File: src/rtl/vga_frame_reader.sv
// Display-side frame-buffer reader: 640x480@60 raster timing, linear read address
// generation, and a 3-stage alignment so colour, sync, de and frame_start reach the pins together.
module vga_frame_reader #(
  parameter int H_ACTIVE = 640,
  parameter int H_FP     = 16,
  parameter int H_SYNC   = 96,
  parameter int H_BP     = 48,
  parameter int V_ACTIVE = 480,
  parameter int V_FP     = 10,
  parameter int V_SYNC   = 2,
  parameter int V_BP     = 33,
  parameter int ADDR_W   = 19,
  parameter int DATA_W   = 12
) (
  input  logic              clk,
  input  logic              rst_n,
  output logic              rd_en,
  output logic [ADDR_W-1:0] rd_addr,
  input  logic [DATA_W-1:0] fb_data,
  output logic [3:0]        vga_r,
  output logic [3:0]        vga_g,
  output logic [3:0]        vga_b,
  output logic              vga_hs,
  output logic              vga_vs,
  output logic              vga_de,
  output logic              frame_start
);

  localparam int H_TOTAL  = H_ACTIVE + H_FP + H_SYNC + H_BP;
  localparam int V_TOTAL  = V_ACTIVE + V_FP + V_SYNC + V_BP;
  localparam int HW       = $clog2(H_TOTAL);
  localparam int VW       = $clog2(V_TOTAL);
  localparam int HS_FIRST = H_ACTIVE + H_FP;
  localparam int HS_LAST  = H_ACTIVE + H_FP + H_SYNC - 1;
  localparam int VS_FIRST = V_ACTIVE + V_FP;
  localparam int VS_LAST  = V_ACTIVE + V_FP + V_SYNC - 1;
  localparam int DEPTH    = 3;

  typedef struct packed {
    logic first;
    logic vs;
    logic hs;
    logic vis;
  } tap_t;

  localparam tap_t TAP_IDLE = '{first: 1'b0, vs: 1'b1, hs: 1'b1, vis: 1'b0};

  logic [HW-1:0]     h_cnt;
  logic [VW-1:0]     v_cnt;
  logic [ADDR_W-1:0] pix_cnt;
  logic              h_last;
  logic              v_last;
  logic              visible;
  tap_t              tap_in;
  tap_t              tap [DEPTH];
  logic [DATA_W-1:0] rgb;

  assign h_last  = (h_cnt == HW'(H_TOTAL - 1));
  assign v_last  = (v_cnt == VW'(V_TOTAL - 1));
  assign visible = (h_cnt < HW'(H_ACTIVE)) && (v_cnt < VW'(V_ACTIVE));

  always_comb begin
    tap_in       = TAP_IDLE;
    tap_in.vis   = visible;
    tap_in.hs    = !((h_cnt >= HW'(HS_FIRST)) && (h_cnt <= HW'(HS_LAST)));
    tap_in.vs    = !((v_cnt >= VW'(VS_FIRST)) && (v_cnt <= VW'(VS_LAST)));
    tap_in.first = (h_cnt == '0) && (v_cnt == '0);
  end

  // Stage 0: raster counters plus a running pixel index that replaces v*H_ACTIVE+h.
  always_ff @(posedge clk) begin
    if (!rst_n) begin
      h_cnt   <= '0;
      v_cnt   <= '0;
      pix_cnt <= '0;
    end else begin
      h_cnt <= h_last ? '0 : h_cnt + 1'b1;
      if (h_last)
        v_cnt <= v_last ? '0 : v_cnt + 1'b1;
      if (h_last && v_last)
        pix_cnt <= '0;
      else if (visible)
        pix_cnt <= pix_cnt + 1'b1;
    end
  end

  // Stage 1: buffer request; the address only moves on visible cycles.
  always_ff @(posedge clk) begin
    if (!rst_n) begin
      rd_en   <= 1'b0;
      rd_addr <= '0;
    end else begin
      rd_en <= visible;
      if (visible)
        rd_addr <= pix_cnt;
    end
  end

  // Timing taps travel alongside the read; tap[DEPTH-1] lines up with the registered colour.
  always_ff @(posedge clk) begin
    if (!rst_n) begin
      for (int i = 0; i < DEPTH; i++)
        tap[i] <= TAP_IDLE;
    end else begin
      tap[0] <= tap_in;
      for (int i = 1; i < DEPTH; i++)
        tap[i] <= tap[i-1];
    end
  end

  always_ff @(posedge clk) begin
    if (!rst_n)
      rgb <= '0;
    else
      rgb <= tap[DEPTH-2].vis ? fb_data : '0;
  end

  assign vga_r       = rgb[11:8];
  assign vga_g       = rgb[7:4];
  assign vga_b       = rgb[3:0];
  assign vga_de      = tap[DEPTH-1].vis;
  assign vga_hs      = tap[DEPTH-1].hs;
  assign vga_vs      = tap[DEPTH-1].vs;
  assign frame_start = tap[DEPTH-1].first;

endmodule

File: config.mk
export PLATFORM = asap7
export DESIGN_NAME = vga_frame_reader
export DESIGN_NICKNAME = d
export VERILOG_FILES = /design/src/rtl/vga_frame_reader.sv
export SDC_FILE = /design/constraint.sdc
export NUM_CORES = 1
export LEC_CHECK = 0
export BUFFER_PORTS_ARGS = -buffer_cell BUFx4_ASAP7_75t_R
export CORE_ASPECT_RATIO = 0.6
export CORE_MARGIN = 1
export CORE_UTILIZATION = 50
export CORNER = BC
export CTS_CLUSTER_SIZE = 30
export DETAILED_ROUTE_END_ITERATION = 8
export HOLD_SLACK_MARGIN = 10.0
export PLACE_DENSITY_LB_ADDON = 0.15
export SLEW_MARGIN = 20
export SYNTH_ARGS = -nofsm -noshare
export SYNTH_HDL_FRONTEND = slang
export SYNTH_SLANG_ARGS = --single-unit
File: constraint.sdc
# times in ps, capacitances in fF
create_clock -name clk -period 290 [get_ports clk]
set_input_delay 58 -clock clk [delete_from_list [all_inputs] [get_ports clk]]
set_output_delay 58 -clock clk [all_outputs]
set_load 0.5 [all_outputs]
==> flow_summary.html, run 1 <==
<table>
<tr><th>Metric</th><th>Value</th></tr>
<tr><th colspan="2">Placed design</th></tr>
<tr><td>Final HPWL from detailed placement</td><td>between 500 and 600 um</td></tr>
<tr><td>IO buf count</td><td>between 40 and 50</td></tr>
<tr><td>Routability-driven placement congestion ratio</td><td>about 0.54</td></tr>
<tr><th colspan="2">Critical path</th></tr>
<tr><td>Element type at the critical path start</td><td>flop</td></tr>
<tr><td>CP Class</td><td>flop to flop</td></tr>
<tr><td>Worst flop-to-flop path startpoint</td><td>h_cnt[0]</td></tr>
<tr><td>Top cell family by delay on the critical path</td><td>simple AND/OR/NAND/NOR gates</td></tr>
<tr><td>Crit path buffers/inverters</td><td>0</td></tr>
<tr><td>Register-to-register setup slack</td><td>between 50 and 60 ps</td></tr>
<tr><td>Worst Path Max Fanout</td><td>23</td></tr>
<tr><td>CP Data Required Time</td><td>around 340 ps</td></tr>
<tr><td>Capture instance of the worst register-to-register path</td><td>pix_cnt[17]</td></tr>
<tr><td>Critical path endpoint category</td><td>flop</td></tr>
<tr><td>Data arrival at the endpoint of the critical path</td><td>around 290 ps</td></tr>
<tr><td>Slowest stage cell, crit path</td><td>DFFHQNx1_ASAP7_75t_R</td></tr>
<tr><td>Maximum cell stage delay along the critical path</td><td>between 50 and 60 ps</td></tr>
<tr><td>Worst-case reg-to-reg path depth</td><td>4</td></tr>
<tr><td>Ordered list of cells on the worst path</td><td>OR4x1 -&gt; OR5x1 -&gt; OA21x2 -&gt; OA211x2</td></tr>
<tr><th colspan="2">Clocking</th></tr>
<tr><td>Number of buffers created by CTS</td><td>9</td></tr>
<tr><td>Clk pin slew, worst setup/hold paths</td><td>20 ps</td></tr>
<tr><td>Number of levels the H-tree was split into</td><td>3</td></tr>
<tr><td>Hold-fix buffer count after cts</td><td>0</td></tr>
<tr><td>Total setup buffers inserted after CTS</td><td>0</td></tr>
<tr><td>Clock tree from TritonCTS</td><td>done</td></tr>
<tr><td>Clk root buf</td><td>BUFx4_ASAP7_75t_R</td></tr>
<tr><td># resized after CTS</td><td>0</td></tr>
<tr><td>Clock Tree Buf Depth</td><td>2</td></tr>
<tr><td>Later-pin clock latency in the skew report</td><td>around 48 ps</td></tr>
<tr><td>TritonCTS sink count</td><td>around 80</td></tr>
<tr><th colspan="2">Route</th></tr>
<tr><td>Via/cell ratio</td><td>approximately 6.6</td></tr>
<tr><td>First-iteration detailed-routing DRC count</td><td>77</td></tr>
<tr><td>Residual DRC</td><td>0</td></tr>
<tr><td>Post-route ant nets</td><td>0</td></tr>
<tr><td>Iteration count of the initial detailed-routing pass</td><td>3</td></tr>
<tr><td>Detailed-route wire length per cell</td><td>between 1.5 and 2 um</td></tr>
<tr><td>Vias</td><td>around 3000</td></tr>
<tr><td>Wire length reported by the detailed router</td><td>roughly 740 um</td></tr>
<tr><th colspan="2">Finish</th></tr>
<tr><td>Share of final-layout standard cells stronger than drive strength 1</td><td>34.26%</td></tr>
<tr><td>Final core area utilization</td><td>about three fifths</td></tr>
<tr><td>Number of nets at the end of the flow</td><td>~400</td></tr>
<tr><td>Layout area overhead</td><td>14.54%</td></tr>
<tr><td># diodes</td><td>0</td></tr>
<tr><th colspan="2">STA</th></tr>
<tr><td>Clk_skew</td><td>between 3 and 4 ps</td></tr>
<tr><td>Worst slew margin</td><td>a little over two thirds</td></tr>
<tr><td>Minimum clock period</td><td>between 200 and 250 ps</td></tr>
<tr><td>Max-slew violation count</td><td>0</td></tr>
<tr><td>FMAX</td><td>approximately 4.2 GHz</td></tr>
<tr><td>Count of final hold-check violations</td><td>0</td></tr>
<tr><td>Total Neg Setup Slack</td><td>0 ps</td></tr>
<tr><td>RSZ-0062 raised after global routing</td><td>false</td></tr>
<tr><td>Slew of the pin with the lowest slew margin</td><td>93.80 ps</td></tr>
<tr><td>Number of failing setup endpoints in the final timing report</td><td>0</td></tr>
<tr><td>Final cycle utilization of the critical path</td><td>82.64%</td></tr>
<tr><th colspan="2">Run</th></tr>
<tr><td>Max-capacitance violation count</td><td>0</td></tr>
<tr><th colspan="2">Synthesis</th></tr>
<tr><td>Gate Count Post-Synth</td><td>~350</td></tr>
<tr><td>Cell taking the most area after synthesis</td><td>DFFHQNx1_ASAP7_75t_R</td></tr>
<tr><td>Dominant cell by count in the synthesized netlist</td><td>DFFHQNx1_ASAP7_75t_R</td></tr>
<tr><td>Async set-reset flop share out of synthesis</td><td>0%</td></tr>
<tr><td>Syn Std Cell Area</td><td>48.62 sq um</td></tr>
<tr><td>Yosys reg bits</td><td>between 80 and 90</td></tr>
<tr><td>Net count of the mapped netlist</td><td>367</td></tr>
<tr><td>Yosys synthesis warning count</td><td>2</td></tr>
<tr><td>Synth top area share</td><td>roughly half</td></tr>
<tr><td>Synthesized area per cell</td><td>~0.14 sq um</td></tr>
<tr><td>Sequential cell area fraction in the yosys report</td><td>around half</td></tr>
<tr><td>Ys flop type</td><td>DFFHQNx1_ASAP7_75t_R</td></tr>
<tr><td>Unique masters post-synth</td><td>30</td></tr>
<tr><td>Cell types with the highest counts after synthesis</td><td>DFFHQNx1_ASAP7_75t_R (82), INVx1_ASAP7_75t_R (46), AND3x1_ASAP7_75t_R (39)</td></tr>
<tr><td>Most area-consuming cells after synthesis</td><td>DFFHQNx1_ASAP7_75t_R (49%), AND3x1_ASAP7_75t_R (7.0%), NAND2x1_ASAP7_75t_R (6.3%)</td></tr>
<tr><th colspan="2">Die</th></tr>
<tr><td>Placeable core region</td><td>between 90 and 100 sq um</td></tr>
<tr><td>Row count</td><td>27</td></tr>
<tr><td>Y dimension of the die</td><td>9.639 um</td></tr>
<tr><td>Die W</td><td>about 15 um</td></tr>
<tr><td>IO Count</td><td>50</td></tr>
<tr><td>Effective utilization at floorplan</td><td>between 50% and 60%</td></tr>
<tr><td>Total Die Area</td><td>between 100 and 150 sq um</td></tr>
<tr><th colspan="2">Global route</th></tr>
<tr><td>Overall Global Routing Usage</td><td>between 6 and 7%</td></tr>
<tr><td>Most Used Layer, Global Route</td><td>M2</td></tr>
<tr><td>M2 track utilization from global routing</td><td>~18%</td></tr>
<tr><td>Vias in the first global route</td><td>2700</td></tr>
<tr><td>Overflow after GRT</td><td>0</td></tr>
<tr><td>Pin count of the biggest net entering global routing</td><td>between 40 and 50</td></tr>
<tr><td>M4 usage</td><td>under 10%</td></tr>
<tr><td>M3 track demand over resource in global routing</td><td>approximately a tenth</td></tr>
<tr><td>Wire length of the first global-routing pass</td><td>between 1 and 1.5 mm</td></tr>
<tr><th colspan="2">Worst hold path</th></tr>
<tr><td>Type of the tightest min-delay check</td><td>input pin to flop</td></tr>
<tr><td>Hold-critical path endpoint</td><td>rgb[8]</td></tr>
<tr><td>Source of the worst hold timing path</td><td>fb_data[8]</td></tr>
<tr><td>Worst hold path depth</td><td>2</td></tr>
<tr><th colspan="2">Power and ir drop</th></tr>
<tr><td>Total leakage power</td><td>roughly 37 nW</td></tr>
<tr><td>Cell area power density</td><td>14050 nW/um^2</td></tr>
<tr><td>Max VDD drop</td><td>0.004517 V</td></tr>
<tr><th colspan="2">Run status</th></tr>
<tr><td>Run status</td><td>completed</td></tr>
</table>
## sequential cells by signal, indices dropped and copies added (netlist names)
signal,cells
rgb,12
v_cnt,10
pix_cnt,19
tap,12
h_cnt,10
rd_addr,19
## through the flow
stage	total power [mW]	instances	area, sq um	hold WS, ps	worst slack [ps]
after floorplan	0.4775	353	48.62	30.38	68.85
after global placement	0.4889	436	53.73	30.53	49.71
after detailed placement	0.4892	436	53.73	30.64	44.97
after CTS	0.7875	451	55.70	23.03	49.87
after global routing	0.8012	451	55.70	21.39	42.33
final	0.7825	451	55.70	24.40	50.35
## layer usage
metal | wire [um] | up-vias
M7 | 0 | -
M6 | 0 | 0
M5 | 14 | 0
M4 | 80 | 23
M3 | 283 | 147
M2 | 364 | 1550
M1 | - | 1259
## how the worst max path moves through the flow
stage	to	slack, ps	cells after the start	from
2_1_floorplan	v_cnt[3]	69	6	h_cnt[0]
3_3_place_gp	pix_cnt[17]	50	4	h_cnt[0]
3_5_place_dp	pix_cnt[17]	45	4	h_cnt[0]
4_1_cts	pix_cnt[17]	50	4	h_cnt[0]
5_1_grt	pix_cnt[17]	42	4	h_cnt[0]
6_report	pix_cnt[17]	50	4	h_cnt[0]
## cell usage in the layout, fill, tap and decap left out
master and instances:
OR4x2_ASAP7_75t_R 3, INVx1_ASAP7_75t_R 46, XOR2x2_ASAP7_75t_R 11, OA211x2_ASAP7_75t_R 20
AND4x1_ASAP7_75t_R 3, NOR2x1_ASAP7_75t_R 2, AO31x2_ASAP7_75t_R 1, OR3x4_ASAP7_75t_R 3
OR5x1_ASAP7_75t_R 8, NOR3x1_ASAP7_75t_R 1, BUFx12_ASAP7_75t_R 1, AND2x2_ASAP7_75t_R 16
AND3x1_ASAP7_75t_R 39, DFFHQNx1_ASAP7_75t_R 82, BUFx6f_ASAP7_75t_R 1, INVx3_ASAP7_75t_R 1
AND3x2_ASAP7_75t_R 1, BUFx3_ASAP7_75t_R 3, BUFx24_ASAP7_75t_R 1, AOI21x1_ASAP7_75t_R 1
NAND2x1_ASAP7_75t_R 35, INVx5_ASAP7_75t_R 3, OR2x2_ASAP7_75t_R 6, XNOR2x2_ASAP7_75t_R 2
AND2x4_ASAP7_75t_R 2, OR3x1_ASAP7_75t_R 12, AND5x1_ASAP7_75t_R 4, NAND3x1_ASAP7_75t_R 2
OA21x2_ASAP7_75t_R 1, OR3x2_ASAP7_75t_R 2, OAI21x1_ASAP7_75t_R 13, OR4x1_ASAP7_75t_R 10
BUFx4_ASAP7_75t_R 58, AO21x1_ASAP7_75t_R 3
## report_power, final
part / leakage (nW) / switching (mW) / internal [mW]
sequential: 13.2 / 0.00578 / 0.431
combinational: 21.9 / 0.0144 / 0.0209
clock: 1.66 / 0.157 / 0.153
total: 36.8 / 0.177 / 0.605
## cell families (layout without fill, tap and decap cells)
family	Yosys count	after routing	synth area share, %
AO/OA/AOI/OAI	39	39	9.385
XOR/XNOR	13	13	4.288
buffers and inverters	70	114	8.006
flip-flops	82	82	49.18
AND/OR/NAND/NOR	149	149	29.15
## area by class of cell
type	instances	area [sq um]
clock buffers	11	1.589
clock inverters	4	0.3791
fillers	476	36.81
inverters	46	2.012
multi-input cells	201	20.82
flip-flops and latches	82	23.91
well taps	54	1.575
repair buffers	53	5.409
No activity file was read; power rests on OpenSTA's default activity.
==> run 2: changes to the inputs <==
==> constraint.sdc (replaced) <==
# times in ps, capacitances in fF
create_clock -name clk -period 220 [get_ports clk]
set_input_delay 44 -clock clk [delete_from_list [all_inputs] [get_ports clk]]
set_output_delay 44 -clock clk [all_outputs]
set_load 0.5 [all_outputs]
==> run 2 against run 1 <==
Effect of this change:
- final area increased by 5.9%
- via count increased by 6.7%
- setup slack got worse by 39 ps
- die area unchanged
- largest cell class unchanged
- non-clock buffer count increased by 35
==> flow_summary.html, run 2 (synthesized netlist as in run 1, its figures left out) <==
<table>
<tr><th>Metric</th><th>Value</th></tr>
<tr><th colspan="2">Finish</th></tr>
<tr><td>Layout area overhead</td><td>21.35% (was 14.54%)</td></tr>
<tr><td>Multi-input combinational cell area</td><td>20.82 sq um (unchanged)</td></tr>
<tr><td>Share of final-layout standard cells stronger than drive strength 1</td><td>39.95% (was 34.26%)</td></tr>
<tr><td>Highest-count cells in the layout ignoring fill and taps</td><td>DFFHQNx1_ASAP7_75t_R (81), BUFx4_ASAP7_75t_R (58), INVx1_ASAP7_75t_R (46) (was DFFHQNx1_ASAP7_75t_R (82), BUFx4_ASAP7_75t_R (58), INVx1_ASAP7_75t_R (46))</td></tr>
<tr><td>Fillcell total</td><td>441 (was 476)</td></tr>
<tr><td>Flip-flop and latch area</td><td>23.93 sq um (was 23.91 sq um)</td></tr>
<tr><td>Number of nets at the end of the flow</td><td>442 (was 407)</td></tr>
<tr><td>Most frequent standard cell in the layout excluding fill and tap cells</td><td>DFFHQNx1_ASAP7_75t_R (unchanged)</td></tr>
<tr><td>Final design instance area without fill</td><td>59.01 sq um (was 55.70 sq um)</td></tr>
<tr><td># diodes</td><td>0 (unchanged)</td></tr>
<tr><td>Top Registers</td><td>pix_cnt: 19 flops, rd_addr: 19 flops (unchanged)</td></tr>
<tr><th colspan="2">STA</th></tr>
<tr><td>Slew of the pin with the lowest slew margin</td><td>61.72 ps (was 93.80 ps)</td></tr>
<tr><td>Final hold slack</td><td>22.02 ps (was 24.40 ps)</td></tr>
<tr><td>FMAX</td><td>4.785 GHz (was 4.173 GHz)</td></tr>
<tr><td>Minimum clock period</td><td>209.0 ps (was 239.7 ps)</td></tr>
<tr><td>Total Neg Setup Slack</td><td>0 ps (unchanged)</td></tr>
<tr><td>Final cycle utilization of the critical path</td><td>94.99% (was 82.64%)</td></tr>
<tr><td>Number of failing setup endpoints in the final timing report</td><td>0 (unchanged)</td></tr>
<tr><td>Count of final hold-check violations</td><td>0 (unchanged)</td></tr>
<tr><td>RSZ-0062 raised after global routing</td><td>false (unchanged)</td></tr>
<tr><td>Max-slew violation count</td><td>0 (unchanged)</td></tr>
<tr><td>Worst slew margin</td><td>80.71% (was 70.69%)</td></tr>
<tr><td>Clk_skew</td><td>2.967 ps (was 3.274 ps)</td></tr>
<tr><th colspan="2">Global route</th></tr>
<tr><td>Pin count of the biggest net entering global routing</td><td>57 (was 41)</td></tr>
<tr><td>Overflow after GRT</td><td>0 (unchanged)</td></tr>
<tr><td>Vias in the first global route</td><td>2892 (was 2700)</td></tr>
<tr><td>Overall Global Routing Usage</td><td>7.271% (was 6.768%)</td></tr>
<tr><td>Wire length of the first global-routing pass</td><td>1.297 mm (was 1.222 mm)</td></tr>
<tr><th colspan="2">Die</th></tr>
<tr><td>Effective utilization at floorplan</td><td>52.56% (unchanged)</td></tr>
<tr><td>Total Die Area</td><td>142.0 sq um (unchanged)</td></tr>
<tr><td>IO Count</td><td>50 (unchanged)</td></tr>
<tr><td>Placeable core region</td><td>92.51 sq um (unchanged)</td></tr>
<tr><td>Die W</td><td>14.73 um (unchanged)</td></tr>
<tr><td>Row count</td><td>27 (unchanged)</td></tr>
<tr><td>Y dimension of the die</td><td>9.639 um (unchanged)</td></tr>
<tr><th colspan="2">Clocking</th></tr>
<tr><td>Clk root buf</td><td>BUFx4_ASAP7_75t_R (unchanged)</td></tr>
<tr><td>Clock Tree Buf Depth</td><td>2 (unchanged)</td></tr>
<tr><td>Number of buffers created by CTS</td><td>9 (unchanged)</td></tr>
<tr><td># resized after CTS</td><td>0 (unchanged)</td></tr>
<tr><td>Clock tree from TritonCTS</td><td>done (unchanged)</td></tr>
<tr><td>Number of levels the H-tree was split into</td><td>3 (unchanged)</td></tr>
<tr><td>TritonCTS sink count</td><td>82 (unchanged)</td></tr>
<tr><td>Clk pin slew, worst setup/hold paths</td><td>20 ps (about the same)</td></tr>
<tr><td>Later-pin clock latency in the skew report</td><td>48 ps (about the same)</td></tr>
<tr><th colspan="2">Power and ir drop</th></tr>
<tr><td>Total leakage power</td><td>41.09 nW (was 36.77 nW)</td></tr>
<tr><td>Max VDD drop</td><td>0.005329 V (was 0.004517 V)</td></tr>
<tr><td>Cell area power density</td><td>18220 nW/um^2 (was 14050 nW/um^2)</td></tr>
<tr><th colspan="2">Run status</th></tr>
<tr><td>Run status</td><td>completed (unchanged)</td></tr>
<tr><th colspan="2">Placed design</th></tr>
<tr><td>Final HPWL from detailed placement</td><td>540.3 um (was 528.8 um)</td></tr>
<tr><td>Routability-driven placement congestion ratio</td><td>0.5248 (was 0.5351)</td></tr>
<tr><td>IO buf count</td><td>49 (unchanged)</td></tr>
<tr><td>Total placed instance area</td><td>55.93 sq um (was 53.73 sq um)</td></tr>
<tr><th colspan="2">Route</th></tr>
<tr><td>Detailed-route wire length per cell</td><td>1.602 um (was 1.647 um)</td></tr>
<tr><td>Vias</td><td>3179 (was 2979)</td></tr>
<tr><td>Residual DRC</td><td>0 (unchanged)</td></tr>
<tr><td>Wire length reported by the detailed router</td><td>780 um (was 743 um)</td></tr>
<tr><td>Iteration count of the initial detailed-routing pass</td><td>3 (unchanged)</td></tr>
<tr><td>Via/cell ratio</td><td>6.528 (was 6.605)</td></tr>
<tr><td>First-iteration detailed-routing DRC count</td><td>114 (was 77)</td></tr>
<tr><td>Post-route ant nets</td><td>0 (unchanged)</td></tr>
<tr><th colspan="2">Critical path</th></tr>
<tr><td>CP Data Required Time</td><td>260 ps (was 337 ps)</td></tr>
<tr><td>Data arrival at the endpoint of the critical path</td><td>249 ps (was 287 ps)</td></tr>
<tr><td>Element type at the critical path start</td><td>flop (unchanged)</td></tr>
<tr><td>Worst Path Max Fanout</td><td>5 (was 23)</td></tr>
<tr><td>CP Class</td><td>flop to flop (unchanged)</td></tr>
<tr><td>Critical path endpoint category</td><td>flop (unchanged)</td></tr>
<tr><th colspan="2">Run</th></tr>
<tr><td>Max-capacitance violation count</td><td>0 (unchanged)</td></tr>
<tr><th colspan="2">Worst hold path</th></tr>
<tr><td>Type of the tightest min-delay check</td><td>input pin to flop (unchanged)</td></tr>
</table>
[run 2: final timing paths]
kind	cells past startpoint	end	slack, ps	start
worst max-delay path	5	v_cnt[8]	11	h_cnt[2]
worst min-delay path	3	rgb[10]	22	fb_data[10]
worst max register to register	5	v_cnt[8]	11	h_cnt[2]
worst min register to register	1	tap[0][6]	28	tap[0][2]
[run 2: metal layers]
metal	global-route usage, %	wire, um
M2	18.40	372
M3	11.45	308
M4	3.812	79
M5	2.311	19
M6	0	0
M7	0	0
[run 2: worst max-delay path, stage by stage, from the launching register on]
cell                  delay [ps]
DFFHQNx1_ASAP7_75t_R          50
OR5x1_ASAP7_75t_R             39
OR5x1_ASAP7_75t_R             42
OR4x1_ASAP7_75t_R             31
XOR2x2_ASAP7_75t_R            25
AND2x4_ASAP7_75t_R            13
[run 2: layout make-up]
| class | count | share of cell area (%) |
|---|---|---|
| multi-input cells | 201 | 35.29 |
| inverters | 46 | 3.410 |
| clock inverters | 4 | 0.5683 |
| flip-flops and latches | 82 | 40.55 |
| clock buffers | 12 | 3.163 |
| well taps | 54 | 2.669 |
| repair buffers | 88 | 14.36 |
[run 2: per-stage QoR]
stage | std cells | util (%) | power [mW] | setup slack [ps]
detailed placement | 459 | 60.46 | 0.6500 | 10.42
floorplan | 353 | - | 0.6296 | 0.4403
global route | 487 | 63.78 | 1.100 | 7.511
CTS | 487 | 63.78 | 1.080 | 12.73
finish | 487 | 63.78 | 1.075 | 11.03
global placement | 459 | 60.46 | 0.6494 | 13.22
[run 2: where the power goes]
part / leakage, nW / internal [mW] / switching, mW
sequential: 13.2 / 0.568 / 0.00485
combinational: 26.0 / 0.0350 / 0.0244
clock: 1.89 / 0.235 / 0.207
total: 41.1 / 0.839 / 0.236
[run 2: timing repair]
item,CTS,global route
setup buffers,0,0
hold buffers,12,0
hold endpoints to repair,12,0
==> run 3: changes to the inputs <==
--- a/config.mk
+++ b/config.mk
@@ -7,7 +7,7 @@
 export LEC_CHECK = 0
 export BUFFER_PORTS_ARGS = -buffer_cell BUFx4_ASAP7_75t_R
 export CORE_ASPECT_RATIO = 0.6
-export CORE_MARGIN = 1
+export CORE_MARGIN = 1.2
 export CORE_UTILIZATION = 50
 export CORNER = BC
 export CTS_CLUSTER_SIZE = 30
==> run 3 against run 2 <==
Effect of this change:
- core utilization up 1.0 points
- critical path depth is the same
- largest cell class unchanged
- die area up 7.0%
- non-clock buffer count up 8
- first-iteration DRC count decreased by 43%
- sequential share of layout area fell by 0.46 points
- flip-flop and latch count did not move
- highest routed layer unchanged
- combinational power up 3%
- setup slack improved by 0.24 ps
- clock-buffer cell count did not move
- hold slack barely moved
- clock skew decreased by 0.096 ps
==> flow_summary.html, run 3 (synthesized netlist as in run 1, its figures left out) <==
<table>
<tr><th>Metric</th><th>Value</th></tr>
<tr><th colspan="2">Global route</th></tr>
<tr><td>Vias in the first global route</td><td>2963 (was 2892)</td></tr>
<tr><td>Overflow after GRT</td><td>0 (unchanged)</td></tr>
<tr><td>Wire length of the first global-routing pass</td><td>1.386 mm (was 1.297 mm)</td></tr>
<tr><td>Overall Global Routing Usage</td><td>7.141% (was 7.271%)</td></tr>
<tr><td>Most Used Layer, Global Route</td><td>M2 (unchanged)</td></tr>
<tr><td>M3 track demand over resource in global routing</td><td>11.78% (was 11.45%)</td></tr>
<tr><td>Pin count of the biggest net entering global routing</td><td>57 (unchanged)</td></tr>
<tr><td>M2 track utilization from global routing</td><td>18.15% (was 18.40%)</td></tr>
<tr><td>M4 usage</td><td>3.011% (was 3.812%)</td></tr>
<tr><th colspan="2">Critical path</th></tr>
<tr><td>Top cell family by delay on the critical path</td><td>simple AND/OR/NAND/NOR gates (unchanged)</td></tr>
<tr><td>Crit path buffers/inverters</td><td>0 (unchanged)</td></tr>
<tr><td>Critical path endpoint category</td><td>flop (unchanged)</td></tr>
<tr><td>Element type at the critical path start</td><td>flop (unchanged)</td></tr>
<tr><td>Worst Path Max Fanout</td><td>6 (was 5)</td></tr>
<tr><td>Slowest stage cell, crit path</td><td>DFFHQNx1_ASAP7_75t_R (unchanged)</td></tr>
<tr><td>Data arrival at the endpoint of the critical path</td><td>249 ps (about the same)</td></tr>
<tr><td>Ordered list of cells on the worst path</td><td>OR4x2 -&gt; OR3x2 -&gt; OR5x1 -&gt; XOR2x2 -&gt; AND2x2 (was OR5x1 -&gt; OR5x1 -&gt; OR4x1 -&gt; XOR2x2 -&gt; AND2x4)</td></tr>
<tr><td>CP Class</td><td>flop to flop (unchanged)</td></tr>
<tr><td>Register-to-register setup slack</td><td>11 ps (about the same)</td></tr>
<tr><td>CP Data Required Time</td><td>260 ps (about the same)</td></tr>
<tr><td>Maximum cell stage delay along the critical path</td><td>48 ps (was 50 ps)</td></tr>
<tr><th colspan="2">Finish</th></tr>
<tr><td>Most frequent standard cell in the layout excluding fill and tap cells</td><td>DFFHQNx1_ASAP7_75t_R (unchanged)</td></tr>
<tr><td>Fillcell total</td><td>457 (was 441)</td></tr>
<tr><td>Share of final-layout standard cells stronger than drive strength 1</td><td>41.04% (was 39.95%)</td></tr>
<tr><td># diodes</td><td>0 (unchanged)</td></tr>
<tr><td>Highest-count cells in the layout ignoring fill and taps</td><td>DFFHQNx1_ASAP7_75t_R (81), BUFx4_ASAP7_75t_R (58), INVx1_ASAP7_75t_R (46) (unchanged)</td></tr>
<tr><td>Layout area overhead</td><td>22.73% (was 21.35%)</td></tr>
<tr><td>Top Registers</td><td>pix_cnt: 19 flops, rd_addr: 19 flops (unchanged)</td></tr>
<tr><td>Number of nets at the end of the flow</td><td>450 (was 442)</td></tr>
<tr><th colspan="2">Route</th></tr>
<tr><td>M4 routed wirelength</td><td>72 um (was 79 um)</td></tr>
<tr><td>Detailed-route wire length per cell</td><td>1.683 um (was 1.602 um)</td></tr>
<tr><td>Wire length reported by the detailed router</td><td>833 um (was 780 um)</td></tr>
<tr><td>Vias</td><td>3211 (was 3179)</td></tr>
<tr><td>Wire length on M3</td><td>337 um (was 308 um)</td></tr>
<tr><td>Wire length on M2</td><td>402 um (was 372 um)</td></tr>
<tr><td>Post-route ant nets</td><td>0 (unchanged)</td></tr>
<tr><td>Iteration count of the initial detailed-routing pass</td><td>3 (unchanged)</td></tr>
<tr><td>First-iteration detailed-routing DRC count</td><td>65 (was 114)</td></tr>
<tr><td>Via/cell ratio</td><td>6.487 (was 6.528)</td></tr>
<tr><td>Residual DRC</td><td>0 (unchanged)</td></tr>
<tr><th colspan="2">Die</th></tr>
<tr><td>Y dimension of the die</td><td>10.04 um (was 9.639 um)</td></tr>
<tr><td>IO Count</td><td>50 (unchanged)</td></tr>
<tr><td>Die W</td><td>15.13 um (was 14.73 um)</td></tr>
<tr><td>Effective utilization at floorplan</td><td>52.79% (was 52.56%)</td></tr>
<tr><td>Total Die Area</td><td>151.9 sq um (was 142.0 sq um)</td></tr>
<tr><td>Placeable core region</td><td>92.12 sq um (was 92.51 sq um)</td></tr>
<tr><td>Row count</td><td>27 (unchanged)</td></tr>
<tr><th colspan="2">STA</th></tr>
<tr><td>RSZ-0062 raised after global routing</td><td>false (unchanged)</td></tr>
<tr><td>Minimum clock period</td><td>208.7 ps (was 209.0 ps)</td></tr>
<tr><td>FMAX</td><td>4.791 GHz (was 4.785 GHz)</td></tr>
<tr><td>Max-slew violation count</td><td>0 (unchanged)</td></tr>
<tr><td>Worst slew margin</td><td>75.97% (was 80.71%)</td></tr>
<tr><td>Count of final hold-check violations</td><td>0 (unchanged)</td></tr>
<tr><td>Final worst slack</td><td>11.26 ps (was 11.03 ps)</td></tr>
<tr><td>Clk_skew</td><td>2.870 ps (was 2.967 ps)</td></tr>
<tr><td>Number of failing setup endpoints in the final timing report</td><td>0 (unchanged)</td></tr>
<tr><td>Final cycle utilization of the critical path</td><td>94.88% (was 94.99%)</td></tr>
<tr><td>Total Neg Setup Slack</td><td>0 ps (unchanged)</td></tr>
<tr><td>Slew of the pin with the lowest slew margin</td><td>76.91 ps (was 61.72 ps)</td></tr>
<tr><th colspan="2">Run status</th></tr>
<tr><td>Run status</td><td>completed (unchanged)</td></tr>
<tr><th colspan="2">Worst hold path</th></tr>
<tr><td>Type of the tightest min-delay check</td><td>input pin to flop (unchanged)</td></tr>
<tr><th colspan="2">Clocking</th></tr>
<tr><td>Later-pin clock latency in the skew report</td><td>48 ps (about the same)</td></tr>
<tr><td>Clock Tree Buf Depth</td><td>2 (unchanged)</td></tr>
<tr><td>Clk pin slew, worst setup/hold paths</td><td>20 ps (about the same)</td></tr>
<tr><td>Clock tree from TritonCTS</td><td>done (unchanged)</td></tr>
<tr><td># resized after CTS</td><td>0 (unchanged)</td></tr>
<tr><td>Total setup buffers inserted after CTS</td><td>0 (unchanged)</td></tr>
<tr><td>TritonCTS sink count</td><td>82 (unchanged)</td></tr>
<tr><td>Number of buffers created by CTS</td><td>9 (unchanged)</td></tr>
<tr><td>Clk root buf</td><td>BUFx4_ASAP7_75t_R (unchanged)</td></tr>
<tr><td>Hold-fix buffer count after cts</td><td>12 (unchanged)</td></tr>
<tr><td>Number of levels the H-tree was split into</td><td>3 (unchanged)</td></tr>
<tr><th colspan="2">Placed design</th></tr>
<tr><td>Placement-stage worst setup slack</td><td>10.88 ps (was 10.42 ps)</td></tr>
<tr><td>Routability-driven placement congestion ratio</td><td>0.5245 (was 0.5248)</td></tr>
<tr><td>IO buf count</td><td>49 (unchanged)</td></tr>
<tr><td>Final HPWL from detailed placement</td><td>588.4 um (was 540.3 um)</td></tr>
<tr><th colspan="2">Power and ir drop</th></tr>
<tr><td>Cell area power density</td><td>18110 nW/um^2 (was 18220 nW/um^2)</td></tr>
<tr><td>Total Power Consumption</td><td>1.081 mW (was 1.075 mW)</td></tr>
<tr><td>Max VDD drop</td><td>0.005481 V (was 0.005329 V)</td></tr>
<tr><td>Total leakage power</td><td>42.05 nW (was 41.09 nW)</td></tr>
<tr><th colspan="2">Run</th></tr>
<tr><td>Max-capacitance violation count</td><td>0 (unchanged)</td></tr>
</table>
## run 3: cell count changes in the layout (fill, tap and decap cells not counted), sizes merged
cell	before	now
BUF	100	108
## run 3: power by group
part	leakage [nW]	total, mW	internal, mW	switching [mW]
sequential	13.2	0.573	0.568	0.00438
clock	1.91	0.447	0.240	0.207
combinational	26.9	0.0612	0.0359	0.0252
total	42.1	1.08	0.844	0.237
## run 3: final timing paths
kind                                 start           to  depth (start not counted)
worst max register to register  pix_cnt[1]  pix_cnt[14]                          5
worst min-delay path            fb_data[2]       rgb[2]                          3
worst min register to register   tap[0][2]    tap[0][6]                          1
worst max-delay path            pix_cnt[1]  pix_cnt[14]                          5
## run 3: metrics by stage
stage	std cells	hold WS, ps	cell area [sq um]	utilization (%)
CTS	495	20.85	59.68	64.78
global route	495	18.38	59.68	64.78
finish	495	22.01	59.68	64.78
detailed placement	467	30.61	56.57	61.41
global placement	467	30.51	56.57	61.41
floorplan	353	30.38	48.64	-
## run 3: area by class of cell
type                            instances  area, sq um  area share [%]
Inverter                               46        2.012           3.372
Clock buffer                           12        1.910           3.201
Clock inverter                          4       0.3208          0.5375
Tap cell                               54        1.575           2.639
Sequential cell                        82        23.93           40.09
Timing Repair Buffer                   96        9.113           15.27
Multi-Input combinational cell        201        20.82           34.89
## run 3: worst register-to-register path: stages (launching register included)
cell and delay, ps:
DFFHQNx1_ASAP7_75t_R 48, OR4x2_ASAP7_75t_R 42, OR3x2_ASAP7_75t_R 36, OR5x1_ASAP7_75t_R 37
XOR2x2_ASAP7_75t_R 26, AND2x2_ASAP7_75t_R 14
## run 3: metal layers
layer / share of wire (%) / vias to the layer above
M4: 8.6 / 23
M7: 0 / -
M3: 40 / 149
M5: 2.4 / 0
M1: - / 1346
M2: 48 / 1693
M6: 0 / 0
